## src/rtl/bus_tx_fifo.sv

```systemverilog
// Per-driver transmit queue feeding one arbiter port: host pushes, arbiter pops (FWFT head on D_pop).
// Optional statistics outputs (drop_cnt, hwm) are built only when BUS_TX_FIFO_STATS_EN is defined.
module bus_tx_fifo #(
    parameter int pckg_sz = 24,
    parameter int depth = 16,
    localparam int cnt_w = $clog2(depth + 1)
) (
    input  logic               clk,
    input  logic               reset,
    input  logic               wr_en,
    input  logic [pckg_sz-1:0] wr_data,
    output logic               full,
    output logic               pndng,
    input  logic               pop,
    output logic [pckg_sz-1:0] D_pop,
    output logic [cnt_w-1:0]   count,
    output logic               ovf,
    output logic               unf
`ifdef BUS_TX_FIFO_STATS_EN
    ,
    output logic [15:0]        drop_cnt,
    output logic [cnt_w-1:0]   hwm
`endif
);

    localparam int ptr_w = (depth > 1) ? $clog2(depth) : 1;

    logic [pckg_sz-1:0] mem [depth];
    logic [ptr_w-1:0]   rd_ptr;
    logic [ptr_w-1:0]   wr_ptr;
    logic [cnt_w-1:0]   count_next;
    logic               pop_ok;
    logic               wr_ok;
    logic               drop;

    assign pndng  = (count != '0);
    assign full   = (count == cnt_w'(depth));
    assign pop_ok = pop && pndng;
    // A full queue still takes a write when the head leaves in the same cycle.
    assign wr_ok  = wr_en && (!full || pop_ok);
    assign drop   = wr_en && full && !pop;
    assign D_pop  = pndng ? mem[rd_ptr] : '0;

    function automatic logic [ptr_w-1:0] ptr_inc(input logic [ptr_w-1:0] p);
        return (p == ptr_w'(depth - 1)) ? '0 : p + ptr_w'(1);
    endfunction

    always_comb begin
        count_next = count;
        if (wr_ok && !pop_ok) begin
            count_next = count + cnt_w'(1);
        end else if (!wr_ok && pop_ok) begin
            count_next = count - cnt_w'(1);
        end
    end

    always_ff @(posedge clk) begin
        if (reset) begin
            rd_ptr <= '0;
            wr_ptr <= '0;
            count  <= '0;
            ovf    <= 1'b0;
            unf    <= 1'b0;
        end else begin
            count <= count_next;
            ovf   <= drop;
            unf   <= pop && !pndng;
            if (wr_ok) begin
                wr_ptr <= ptr_inc(wr_ptr);
            end
            if (pop_ok) begin
                rd_ptr <= ptr_inc(rd_ptr);
            end
        end
    end

    // Storage has no reset; stale entries are never visible because D_pop is gated by count.
    always_ff @(posedge clk) begin
        if (!reset && wr_ok) begin
            mem[wr_ptr] <= wr_data;
        end
    end

`ifdef BUS_TX_FIFO_STATS_EN
    always_ff @(posedge clk) begin
        if (reset) begin
            drop_cnt <= '0;
            hwm      <= '0;
        end else begin
            if (drop && (drop_cnt != 16'hFFFF)) begin
                drop_cnt <= drop_cnt + 16'd1;
            end
            if (count_next > hwm) begin
                hwm <= count_next;
            end
        end
    end
`endif

endmodule

```

## config.mk

```make
export PLATFORM = ihp-sg13g2
export DESIGN_NAME = bus_tx_fifo
export DESIGN_NICKNAME = d
export VERILOG_FILES = /design/src/rtl/bus_tx_fifo.sv
export SDC_FILE = /design/constraint.sdc
export NUM_CORES = 1
export LEC_CHECK = 0
export BUFFER_PORTS_ARGS = -buffer_cell sg13g2_buf_2
export CAP_MARGIN = 20
export CORE_MARGIN = 20
export CORE_UTILIZATION = 50
export CTS_BUF_LIST = sg13g2_buf_8
export DETAILED_ROUTE_END_ITERATION = 8
export HOLD_SLACK_MARGIN = 0.1
export PLACE_DENSITY = 0.71
export SYNTH_ARGS = -nofsm -noshare
export SYNTH_HDL_FRONTEND = slang
export SYNTH_SLANG_ARGS = --single-unit
```

## constraint.sdc

```tcl
create_clock -name clk -period 2.07 [get_ports clk]
set_input_delay 0.207 -clock clk [delete_from_list [all_inputs] [get_ports clk]]
set_output_delay 0.207 -clock clk [all_outputs]
set_load 0.005 [all_outputs]
```

## ihp-sg13g2_excerpts/config.mk

```make
# Excerpt of ihp-sg13g2/config.mk
# The design's config.mk overrides what is set with ?=.
export DONT_USE_CELLS += \
sg13g2_lgcp_1 \
sg13g2_sighold \
sg13g2_slgcp_1 \
sg13g2_dfrbp_2
export MIN_ROUTING_LAYER    ?= Metal2
export MAX_ROUTING_LAYER    ?= Metal5
```

## ihp-sg13g2_excerpts/tech.lef

```lef
# Excerpt of ihp-sg13g2/lef/sg13g2_tech.lef
LAYER Metal2
  TYPE ROUTING ;
  DIRECTION VERTICAL ;
  PITCH 0.48 ;
  WIDTH 0.20 ;
END Metal2
LAYER Metal3
  TYPE ROUTING ;
  DIRECTION HORIZONTAL ;
  PITCH 0.42 ;
  WIDTH 0.20 ;
END Metal3
LAYER Metal4
  TYPE ROUTING ;
  DIRECTION VERTICAL ;
  PITCH 0.48 ;
  WIDTH 0.20 ;
END Metal4
LAYER Metal5
  TYPE ROUTING ;
  DIRECTION HORIZONTAL ;
  PITCH 0.42 ;
  WIDTH 0.20 ;
END Metal5
# Excerpt of ihp-sg13g2/lef/sg13g2_stdcell.lef
SITE CoreSite
  CLASS CORE ;
  SIZE 0.48 BY 3.78 ;
END CoreSite
```

## ihp-sg13g2_excerpts/setRC.tcl

```tcl
# Excerpt of ihp-sg13g2/setRC.tcl
# kohm/um and pF/um, for estimates until the routed wires are extracted.
set_layer_rc -layer Metal2 -resistance 2.53519E-03 -capacitance 1.69121E-04
set_layer_rc -layer Metal3 -resistance 1.54329E-03 -capacitance 1.82832E-04
set_layer_rc -layer Metal4 -resistance 6.31424E-04 -capacitance 1.66454E-04
set_layer_rc -layer Metal5 -resistance 6.84051E-04 -capacitance 8.57431E-05
set_wire_rc -signal -resistance 2.07259E-03 -capacitance 1.73072E-04
set_wire_rc -clock -resistance 2.48603E-03 -capacitance 1.44812E-04
```

## ihp-sg13g2_excerpts/cells.lib

```liberty
/* An excerpt, not the whole library; the values are those that the flow read. It holds, for a
   selection of cell families, the type with the most instances after synthesis of the first run. It
   also covers part of the worst setup path after layout of the first run. Delay tables are given
   for some arcs of that path, cut to the rows and columns near its slews and loads. Of an arc's
   conditions, only those that set its delay on the path are kept. Further tables are examples, with
   their first few index points only. Other cells, attributes and tables are omitted. */
/* ihp-sg13g2/lib/sg13g2_stdcell_typ_1p20V_25C.lib */
library (sg13g2_stdcell_typ_1p20V_25C) {
  delay_model : table_lookup;
  capacitive_load_unit (1,pf);
  leakage_power_unit : "1pW";
  time_unit : "1ns";
  voltage_unit : "1V";
  input_threshold_pct_fall : 50;
  input_threshold_pct_rise : 50;
  nom_temperature : 25;
  nom_voltage : 1.2;
  output_threshold_pct_fall : 50;
  output_threshold_pct_rise : 50;
  slew_lower_threshold_pct_fall : 20;
  slew_lower_threshold_pct_rise : 20;
  slew_upper_threshold_pct_fall : 80;
  slew_upper_threshold_pct_rise : 80;
  operating_conditions (sg13g2_stdcell_typ_1p20V_25C) {
    process : 1;
    temperature : 25;
    voltage : 1.2;
  }
  power_lut_template (POWER_7x7ds1) {
    variable_1 : input_transition_time;
    variable_2 : total_output_net_capacitance;
  }
  lu_table_template (TIMING_DELAY_7x7ds1) {
    variable_1 : input_net_transition;
    variable_2 : total_output_net_capacitance;
  }
  power_lut_template (passive_POWER_7x1ds1) {
    variable_1 : input_transition_time;
  }
  cell (sg13g2_a21oi_1) {
    area : 9.072;
    pin (Y) {
      direction : "output";
      function : "!((A1*A2)+B1)";
      timing () {
        related_pin : "A2";
        timing_sense : negative_unate;
        timing_type : combinational;
        cell_fall (TIMING_DELAY_7x7ds1) {
          index_1 ("0.0186, 0.0966");
          index_2 ("0.001, 0.0234");
          values ( \
            "0.0437264, 0.138243", \
            "0.0725252, 0.175583" \
          );
        }
      }
    }
    pin (A1) {
      direction : "input";
      capacitance : 0.00301392;
    }
    pin (A2) {
      direction : "input";
      capacitance : 0.00304949;
    }
    pin (B1) {
      direction : "input";
      capacitance : 0.00287829;
    }
  }
  cell (sg13g2_buf_1) {
    area : 7.2576;
    cell_leakage_power : 110.317;
    pin (X) {
      direction : "output";
      function : "A";
    }
    pin (A) {
      direction : "input";
      capacitance : 0.00226339;
    }
  }
  cell (sg13g2_buf_2) {
    area : 9.072;
    pin (X) {
      direction : "output";
      function : "A";
      timing () {
        related_pin : "A";
        timing_sense : positive_unate;
        timing_type : combinational;
        cell_rise (TIMING_DELAY_7x7ds1) {
          index_1 ("0.0966, 0.174, 0.3294");
          index_2 ("0.0468, 0.078");
          values ( \
            "0.164723, 0.20844", \
            "0.190429, 0.234213", \
            "0.229717, 0.272788" \
          );
        }
        cell_fall (TIMING_DELAY_7x7ds1) {
          index_1 ("0.0966, 0.174");
          index_2 ("0.001, 0.0468, 0.078");
          values ( \
            "0.0973287, 0.160149, 0.195372", \
            "0.121182, 0.185907, 0.221283" \
          );
        }
      }
    }
    pin (A) {
      direction : "input";
      capacitance : 0.00261926;
    }
  }
  cell (sg13g2_dfrbpq_1) {
    area : 48.9888;
    cell_leakage_power : 510.516;
    pin (Q) {
      direction : "output";
      function : "IQ";
    }
    pin (CLK) {
      direction : "input";
      capacitance : 0.00276968;
      internal_power () {
        rise_power (passive_POWER_7x1ds1) {
          index_1 ("0.0186, 0.0966, 0.174");
          values ( \
            "0.0110468, 0.0106605, 0.0106869" \
          );
        }
      }
    }
    pin (D) {
      direction : "input";
      capacitance : 0.00141962;
    }
    pin (RESET_B) {
      direction : "input";
      capacitance : 0.00508666;
    }
    ff (IQ,IQN) {
      clear : "RESET_B'";
      clocked_on : "CLK";
      next_state : "D";
    }
  }
  cell (sg13g2_dfrbpq_2) {
    area : 50.8032;
    pin (Q) {
      direction : "output";
      function : "IQ";
      timing () {
        related_pin : "CLK";
        timing_sense : non_unate;
        timing_type : rising_edge;
        cell_rise (TIMING_DELAY_7x7ds1) {
          index_1 ("0.0186, 0.0966");
          index_2 ("0.078, 0.1296, 0.216");
          values ( \
            "0.282804, 0.354412, 0.474129", \
            "0.320311, 0.392013, 0.511729" \
          );
        }
      }
    }
    pin (CLK) {
      direction : "input";
      capacitance : 0.00277906;
    }
    pin (D) {
      direction : "input";
      capacitance : 0.00142328;
    }
    pin (RESET_B) {
      direction : "input";
      capacitance : 0.00513072;
    }
    ff (IQ,IQN) {
      clear : "RESET_B'";
      clocked_on : "CLK";
      next_state : "D";
    }
  }
  cell (sg13g2_mux2_1) {
    area : 18.144;
    cell_leakage_power : 246.339;
    pin (X) {
      direction : "output";
      function : "(!S*A0)+(S*A1)";
      internal_power () {
        related_pin : "S";
        rise_power (POWER_7x7ds1) {
          index_1 ("0.0186, 0.0966, 0.174");
          index_2 ("0.001, 0.0234, 0.039");
          values ( \
            "0.00907677, 0.00945737, 0.00948487", \
            "0.00898543, 0.00934673, 0.00940513", \
            "0.00895423, 0.00924473, 0.00930633" \
          );
        }
      }
    }
    pin (A0) {
      direction : "input";
      capacitance : 0.00278055;
    }
    pin (A1) {
      direction : "input";
      capacitance : 0.00288461;
    }
    pin (S) {
      direction : "input";
      capacitance : 0.00505031;
    }
  }
  cell (sg13g2_mux4_1) {
    area : 38.1024;
    pin (X) {
      direction : "output";
      function : "(A0*(!S0*!S1))+(A1*(S0*!S1))+(A2*(!S0*S1))+(A3*(S0*S1))";
      timing () {
        related_pin : "S0";
        timing_sense : negative_unate;
        timing_type : combinational;
        when : "(A2 * !A3 * S1)";
        cell_fall (TIMING_DELAY_7x7ds1) {
          index_1 ("0.0966, 0.174");
          index_2 ("0.001, 0.0234, 0.039");
          values ( \
            "0.234428, 0.315231, 0.355565", \
            "0.259685, 0.3404, 0.380296" \
          );
        }
      }
    }
    pin (A0) {
      direction : "input";
      capacitance : 0.0027824;
    }
    pin (A1) {
      direction : "input";
      capacitance : 0.00275974;
    }
    pin (A2) {
      direction : "input";
      capacitance : 0.00278105;
    }
    pin (A3) {
      direction : "input";
      capacitance : 0.00284281;
    }
    pin (S0) {
      direction : "input";
      capacitance : 0.00824878;
    }
    pin (S1) {
      direction : "input";
      capacitance : 0.00501805;
    }
  }
  cell (sg13g2_nand2b_1) {
    area : 9.072;
    pin (Y) {
      direction : "output";
      function : "!(!A_N*B)";
      timing () {
        related_pin : "A_N";
        timing_sense : positive_unate;
        timing_type : combinational;
        cell_fall (TIMING_DELAY_7x7ds1) {
          index_1 ("0.0186, 0.0966, 0.174");
          index_2 ("0.001, 0.0234");
          values ( \
            "0.0626503, 0.158686", \
            "0.0948581, 0.191487", \
            "0.11484, 0.211766" \
          );
        }
      }
    }
    pin (A_N) {
      direction : "input";
      capacitance : 0.00224218;
    }
    pin (B) {
      direction : "input";
      capacitance : 0.00302537;
    }
  }
  cell (sg13g2_o21ai_1) {
    area : 9.072;
    pin (Y) {
      direction : "output";
      function : "!((A1+A2)*B1)";
      timing () {
        related_pin : "B1";
        timing_sense : negative_unate;
        timing_type : combinational;
        when : "(!A1 * A2)";
        cell_rise (TIMING_DELAY_7x7ds1) {
          index_1 ("0.0186, 0.0966");
          index_2 ("0.001, 0.0234");
          values ( \
            "0.0262113, 0.103863", \
            "0.049992, 0.147256" \
          );
        }
      }
    }
    pin (A1) {
      direction : "input";
      capacitance : 0.00337155;
    }
    pin (A2) {
      direction : "input";
      capacitance : 0.0033406;
    }
    pin (B1) {
      direction : "input";
      capacitance : 0.00320963;
    }
  }
}
```

-- Cells and area after synthesis of the first run, for the excerpt's cell types
- instances and area (library cell ; count ; total area (um2)):
    mux2_1 ; 413 ; 7493.5
    dfrbpq_1 ; 403 ; 19742.5
    mux4_1 ; 96 ; 3657.8
    buf_1 ; 59 ; 428.2
    o21ai_1 ; 58 ; 526.2
    a21oi_1 ; 35 ; 317.5
    nand2b_1 ; 31 ; 281.2
    buf_2 ; 28 ; 254.0
    types not in the excerpt (26) ; 147 ; 2228.0
    total ; 1270 ; 34929.0

-- Cell delays on the worst setup path of the routed design of the first run
Extracted parasitics: loads include the wires, and delays are computed at the effective capacitance, not at the whole load.
- path type: register to output
- launch clock arrival: 0.3071 ns
- arcs (library cell ; arc ; edge in and out ; wire delay to the input (ns) ; input transition (ns) ; load (pF) ; cell delay (ns)):
    dfrbpq_2 ; CLK->Q ; rise->rise ; 0.0000 ; 0.0277 ; 0.0797 ; 0.2885
    buf_2 ; A->X ; rise->rise ; 0.0010 ; 0.1674 ; 0.0778 ; 0.2309
    buf_2 ; A->X ; rise->rise ; 0.0004 ; 0.1648 ; 0.0524 ; 0.1946
    mux4_1 ; S0->X ; rise->fall ; 0.0006 ; 0.1142 ; 0.0046 ; 0.2533
    nand2b_1 ; A_N->Y ; fall->fall ; 0.0001 ; 0.0430 ; 0.0043 ; 0.0868
    o21ai_1 ; B1->Y ; fall->rise ; 0.0000 ; 0.0602 ; 0.0039 ; 0.0504
    a21oi_1 ; A2->Y ; rise->fall ; 0.0000 ; 0.0869 ; 0.0182 ; 0.1471
    buf_2 ; A->X ; fall->fall ; 0.0007 ; 0.1413 ; 0.0098 ; 0.1234
- data arrival time: 1.6852 ns
- required time: 1.8630 ns
- setup slack: 0.1778 ns

==> impl_results.md, run 1 <==
* Status: complete, no violations
* Worst Setup Slack, final at roughly 0.18 ns
* DP Wirelength at 42.50 mm
* Number of tap instances at 0
* Nets at about 1900
* Synth-to-layout area growth at 13.84%
* Summed instance area of the synthesized netlist at between 30000 and 40000 µm²
* TritonCTS buffer count at 60
* Pins over their slew limit at 0
* CTS sink cnt at just over 400
* Clock latency reported for the late side of the worst-skew pair at between 0.3 and 0.4 ns
* H-Tree Depth at 3
* Minimum clock period at roughly 1.9 ns
* Final hold vios at 0
* Synth Register Bits at 403
* Width of the die at 304.3 µm
* Post-Route Skew at between 0.009 and 0.01 ns
* Total via count in the routed design at roughly 11000
* Biggest fanout along the worst timing path at 8
* Warning count from the yosys run at 1
* Setup tns final at 0 ns
* FILL cells at roughly 3400
* Count of routing violations after the opening detailed-route iteration at approximately 400
* CTS clk-pin slew, worst paths at 0.03 ns
* Placement Rows at 69
* Sequential-to-total area share from yosys stat at 0.5652
* RSZ-0062 raised after global routing: no
* Final number of setup-violating endpoints at 0
* Effective utilization at floorplan at 0.5073
* Number of antenna violations at the first check in global routing at 0
* Global-route usage over all layers at 0.08171
* Power per unit of standard cell area at around 470 nW/µm²
* Average cell area after synthesis at approximately 28 µm²
* Number of distinct standard cells referenced by the synthesized netlist at 34
* Pin count of the biggest net entering global routing at 9
* Antenna fix cells at 0
* Most frequent standard cell in the layout excluding fill and tap cells: sg13g2_mux2_1
* Wire per inst at around 31 µm
* Longest Clk Path Bufs at 3
* Achievable Freq at approximately 0.53 GHz
* Die outline height at 304.3 µm
* Wire length of the first global-routing pass at 88.98 mm
* Number of design rule violations left after detail routing at 0
* Top cell by count, worst path: sg13g2_buf_2
* TritonCTS clock tree: done
* Total Die Area at about 93000 µm²
* First drt pass iteration count at 4
* Port Buf Inserts at 60
* Share of post-route cells with drive strength above 1 at 0.1064
* Maximum resistive drop on vdd at between 5000 and 6000 µV
* Cell count of the worst reg-to-reg path at 6
* Required time of the critical path at around 1.9 ns
* Classification of the worst setup path: reg -> out
* Via count of the first global-routing pass at roughly 12000
* Number of vias per cell after detailed routing at 5.837
* Cells after Synth at between 1000 and 1500
* Total I/O pin count at just over 60
* Worst relative slew slack at 0.7772
* Post-route clock period utilization at 0.9141
* Pins over their fanout limit at 0
* LEAKAGE at about 2100 nW
* Type of the worst min-delay path: in -> reg
* Largest stage delay on the critical path at between 0.2 and 0.3 ns
* Slowest library cell on the worst path: sg13g2_dfrbpq_2
* Count of nets left with antenna violations after detail routing at 0
* Cell at the root of the clock tree: sg13g2_buf_8
* Cell depth of the worst min-delay path at 2
* Transition time of the tightest slew-check pin at about 0.56 ns
* Startpoint class of the critical path: register
* Tot Pwr at ~18 mW
* Routability Congestion at 0.4756
* CORE AREA at just under 70000 µm²
* Aggregate routed wire length at roughly 58 mm
* Worst endpoint data arrival time at ~1.7 ns
* Critical-path cell list: buf_2, buf_2, mux4_1, nand2b_1, o21ai_1, a21oi_1, buf_2
* MaxCap Viol Count at 0
* Pre-CTS setup slack at 0.2496 ns
* Highest-count cells in the layout ignoring fill and taps: 413 x sg13g2_mux2_1, 403 x sg13g2_tiehi, 401 x sg13g2_dfrbpq_1, 111 x sg13g2_buf_1, 101 x sg13g2_buf_2
* Dominant synthesized flop cell: sg13g2_dfrbpq_1
* GRT overflow at 0
* Kind of end point of the critical path: primary output
-- worst paths after layout --
check,from,end,slack (ns)
max,register,D_pop[4],0.18
min,wr_data[4],mem[2][4]$_DFFE_PP_,0.14
max reg2reg,count[1]$_SDFFE_PP0P_,mem[11][13]$_DFFE_PP_,0.26
min reg2reg,mem[10][19]$_DFFE_PP_,mem[10][19]$_DFFE_PP_,0.32
-- cell families after synthesis --
| logic type | Yosys count | synth area share |
|---|---|---|
| other | 1 | 0.0002078 |
| buffers and inverters | 162 | 0.06301 |
| AOI/OAI and AO/OA | 95 | 0.02488 |
| DFF | 403 | 0.5652 |
| and+or+nand+nor | 94 | 0.02493 |
| xor gates and xnor gates | 6 | 0.002493 |
| muxes | 509 | 0.3193 |
-- cells in the mapped netlist, types with 3 or more instances --
library cell,count,area share
sg13g2_and3_1,3,0.0011
sg13g2_and2_1,4,0.0010
sg13g2_nor3_2,3,0.0014
sg13g2_xnor2_1,4,0.0017
sg13g2_buf_4,26,0.011
sg13g2_buf_16,6,0.0078
sg13g2_buf_1,59,0.012
sg13g2_buf_8,35,0.024
sg13g2_mux4_1,96,0.10
sg13g2_nand3_1,3,0.00078
sg13g2_inv_1,8,0.0012
sg13g2_mux2_1,413,0.21
sg13g2_nand4_1,3,0.00094
sg13g2_dfrbpq_1,403,0.57
sg13g2_nand2b_1,31,0.0081
sg13g2_a21oi_1,35,0.0091
sg13g2_o21ai_1,58,0.015
sg13g2_buf_2,28,0.0073
sg13g2_nor3_1,3,0.00078
sg13g2_nand2_1,13,0.0027
sg13g2_nor2_1,20,0.0042
-- flip-flops by register name (all words and copies together), names as in the netlist, named ones only --
signal and count:
mem 384, count 5, rd_ptr 4, wr_ptr 4, ovf 1, unf 1
-- cell type report --
| type | instances | area (µm²) | area share |
|---|---|---|---|
| Timing Repair Buffer | 258 | 2526 | 0.06352 |
| Clock inverter | 1 | 10.89 | 0.0002738 |
| Clock buffer | 65 | 1533 | 0.03856 |
| Sequential cell | 403 | 19750 | 0.4966 |
| Multi-Input combinational cell | 704 | 12980 | 0.3264 |
| Inverter | 8 | 43.55 | 0.001095 |
| Tie cell | 403 | 2925 | 0.07356 |
-- timing repair --
item                                   in CTS  in global routing
gates resized for setup                     1                  2
endpoints found under the hold margin      51                  6
setup buffers                               1                  0
hold buffers                               23                  2
setup endpoints to repair                   7                  4
-- critical path, delay by kind of cell (launching register included) --
family | cells | cell delay, ns
buf+inv | 3 | 0.54
flops | 1 | 0.29
mux | 1 | 0.25
compound gates | 2 | 0.20
simple gates | 1 | 0.09
-- power breakdown --
part           internal (mW)  switching, mW
sequential              11.5          0.273
clock                   2.31           1.94
combinational           1.48           1.02
total                   15.3           3.23
-- per-layer routing --
metal,track usage,routed length [µm],up-vias
Metal5,0,0,-
Metal4,0.0009641,487,0
Metal3,0.1340,25670,70
Metal2,0.1983,31810,4915
Metal1,-,-,5767
-- per-stage QoR --
step / cells / instance area, µm² / hold slack (ns) / util
2_1_floorplan: 1672 / 37850 / 0.2985 / -
3_3_place_gp: 1750 / 37800 / 0.3080 / 0.5489
3_5_place_dp: 1750 / 37800 / 0.3093 / 0.5489
4_1_cts: 1840 / 39730 / 0.1007 / 0.5769
5_1_grt: 1842 / 39760 / 0.1142 / 0.5775
6_report: 1842 / 39760 / 0.1419 / 0.5775
Power figures use the tool's default switching activity.
==> inputs of run 2 (changes only) <==
Settings changed: CORE_UTILIZATION 50 to 30, PLACE_DENSITY 0.71 to 0.47.
==> impl_results.md, run 2 (synthesized netlist as in run 1, its figures left out) <==
* Port Buf Inserts at 60 (unchanged)
* CTS clk-pin slew, worst paths at 0.03 ns (about the same)
* GRT overflow at 0 (unchanged)
* CTS sink cnt at 403 (unchanged)
* MaxCap Viol Count at 0 (unchanged)
* Maximum resistive drop on vdd at 5410 µV (-7.0%)
* Post-Route Skew at 0.01190 ns (+0.002220 ns)
* CORE AREA at 114700 µm² (+67%)
* TritonCTS buffer count at 60 (unchanged)
* Share of post-route cells with drive strength above 1 at 0.1092 (+0.002842)
* Status: complete, no violations
* Startpoint class of the critical path: register
* RSZ-0062 raised after global routing: no
* Count of nets left with antenna violations after detail routing at 0 (unchanged)
* Post-Place Cells at 1754 (+0.23%)
* Pin count of the biggest net entering global routing at 9 (unchanged)
* Wire length of the first global-routing pass at 96.00 mm (+7.9%)
* Classification of the worst setup path: reg -> out
* Effective utilization at floorplan at 0.3047 (-0.2026)
* Pins over their slew limit at 0 (unchanged)
* Antenna fix cells at 0 (unchanged)
* Longest Clk Path Bufs at 3 (unchanged)
* TritonCTS clock tree: done
* Achievable Freq at 0.5441 GHz (+2.9%)
* Setup tns final at 0 ns (unchanged)
* Number of design rule violations left after detail routing at 0 (unchanged)
* Cell depth of the worst min-delay path at 3 (+1)
* Nets at 1872 (+0.32%)
* Synth-to-layout area growth at 14.31%
* Placement Rows at 89 (+29%)
* Highest-count cells in the layout ignoring fill and taps: 413 x sg13g2_mux2_1, 403 x sg13g2_tiehi, 400 x sg13g2_dfrbpq_1, 112 x sg13g2_buf_1, 96 x sg13g2_mux4_1
* Final hold vios at 0 (unchanged)
* Number of tap instances at 0 (unchanged)
* Aggregate routed wire length at 65.92 mm (+14%)
* Pins over their fanout limit at 0 (unchanged)
* Total Die Area at 145300 µm² (+57%)
* Most frequent standard cell in the layout excluding fill and tap cells: sg13g2_mux2_1
* Global-route usage over all layers at 0.05902 (-0.02268)
* Detailed-routed wire length on Metal3 at 31.00 mm (+21%)
* Required time of the critical path at 1.86 ns (about the same)
* DP Wirelength at 48.09 mm (+13%)
* Critical-path cell list: nor4_2, nand2b_1, buf_4, buf_2, buf_1, o21ai_1, a21oi_1, buf_2
* Transition time of the tightest slew-check pin at 0.5491 ns (-0.009508 ns)
* Wire length on Metal4 at 392 µm (-20%)
* Routed Metal2 length at 34.52 mm (+8.5%)
* Power per unit of standard cell area at 467.0 nW/µm² (+0.37%)
* Post-route clock period utilization at 0.8879 (-0.02617)
* H-Tree Depth at 3 (unchanged)
* LEAKAGE at 4903 nW (+140%)
* Biggest fanout along the worst timing path at 8 (unchanged)
* First drt pass iteration count at 4 (unchanged)
* Clock latency reported for the late side of the worst-skew pair at 0.33 ns (about the same)
* Cell at the root of the clock tree: sg13g2_buf_8
* Flip-flop count of the largest register, all copies and words added at 384 (unchanged)
* Slowest library cell on the worst path: sg13g2_dfrbpq_1
* Number of vias per cell after detailed routing at 5.757 (-1.4%)
* Final number of setup-violating endpoints at 0 (unchanged)
* Via count of the first global-routing pass at 11984 (-1.3%)
* Die outline height at 381.2 µm (+25%)
* Routability Congestion at 0.4677 (-1.7%)
* Kind of end point of the critical path: primary output
* Top register by number of flip-flops: mem
* Total I/O pin count at 61 (unchanged)
* Uppermost routed layer: Metal5
* Type of the worst min-delay path: in -> reg
* Total via count in the routed design at 10644 (-1.0%)
* Width of the die at 381.2 µm (+25%)
* Wire per inst at 35.65 µm (+13%)
* Number of antenna violations at the first check in global routing at 0 (unchanged)
* Count of placed standard cells in the final layout, fillers left out at 1849 (+0.38%)
* Minimum clock period at 1.838 ns (-0.05418 ns)
* Cell count of the worst reg-to-reg path at 6 (unchanged)
* Top cell by count, worst path: sg13g2_buf_2
* Worst endpoint data arrival time at 1.63 ns (-0.06 ns)
* Largest stage delay on the critical path at 0.26 ns (-0.03 ns)
* Count of routing violations after the opening detailed-route iteration at 315 (-20%)
* Hold Worst Slack at 0.2459 ns (+0.1040 ns)
* Regs by FF count: mem x384, count x5
* Worst relative slew slack at 0.7810 (+0.003792)
[run 2: through the flow]
step                area, µm²  setup WS [ns]  power, mW  utilization
floorplan               37850         0.8666      13.66            -
global route            39930      0.0001874      19.33       0.3483
detailed placement      37930         0.2286      14.43       0.3308
global placement        37930         0.2586      14.42       0.3308
finish                  39930         0.2320      18.65       0.3483
CTS                     39920        0.02764      18.82       0.3482
[run 2: report_power, final]
part           internal (mW)  switching [mW]  total [mW]
Clock                   2.32            2.01        4.33
Combinational           1.51            1.06        2.57
Sequential              11.5           0.275        11.7
Total                   15.3            3.34        18.6
[run 2: metal layers]
| metal | vias up | GRT usage |
|---|---|---|
| Metal1 | 5782 | - |
| Metal2 | 4813 | 0.1357 |
| Metal3 | 47 | 0.1031 |
| Metal4 | 2 | 0.00005789 |
| Metal5 | - | 0 |
[run 2: timing repair]
item / 4_1_cts / 5_1_grt
setup endpoints to repair: 13 / 11
resized for setup: 2 / 3
setup buffers: 3 / 0
hold buffers: 25 / 0
endpoints found under the hold margin: 49 / 0
pin swaps: 1 / 0
[run 2: final cells by class]
cell class / count / area [µm²]
Multi-Input combinational cell: 704 / 12980
Inverter: 8 / 43.55
Sequential cell: 403 / 19750
Timing Repair Buffer: 264 / 2684
Fill cell: 7062 / 74720
Tie cell: 403 / 2925
Clock buffer: 65 / 1533
Clock inverter: 2 / 16.33
[run 2: worst paths after layout]
check                                           start               endpoint  slack [ns]
worst min-delay path                       wr_data[6]    mem[3][6]$_DFFE_PP_        0.25
worst max-delay path            count[1]$_SDFFE_PP0P_              D_pop[19]        0.23
worst max register to register  count[1]$_SDFFE_PP0P_   mem[3][18]$_DFFE_PP_        0.35
worst min register to register  mem[13][13]$_DFFE_PP_  mem[13][13]$_DFFE_PP_        0.32
[run 2: worst max-delay path: cells and delay by family (launching register included)]
family                 cells  cell delay, ns
flip-flops                 1            0.26
AND/OR/NAND/NOR            2            0.13
buffers and inverters      4            0.67
AO/OA/AOI/OAI              2            0.25
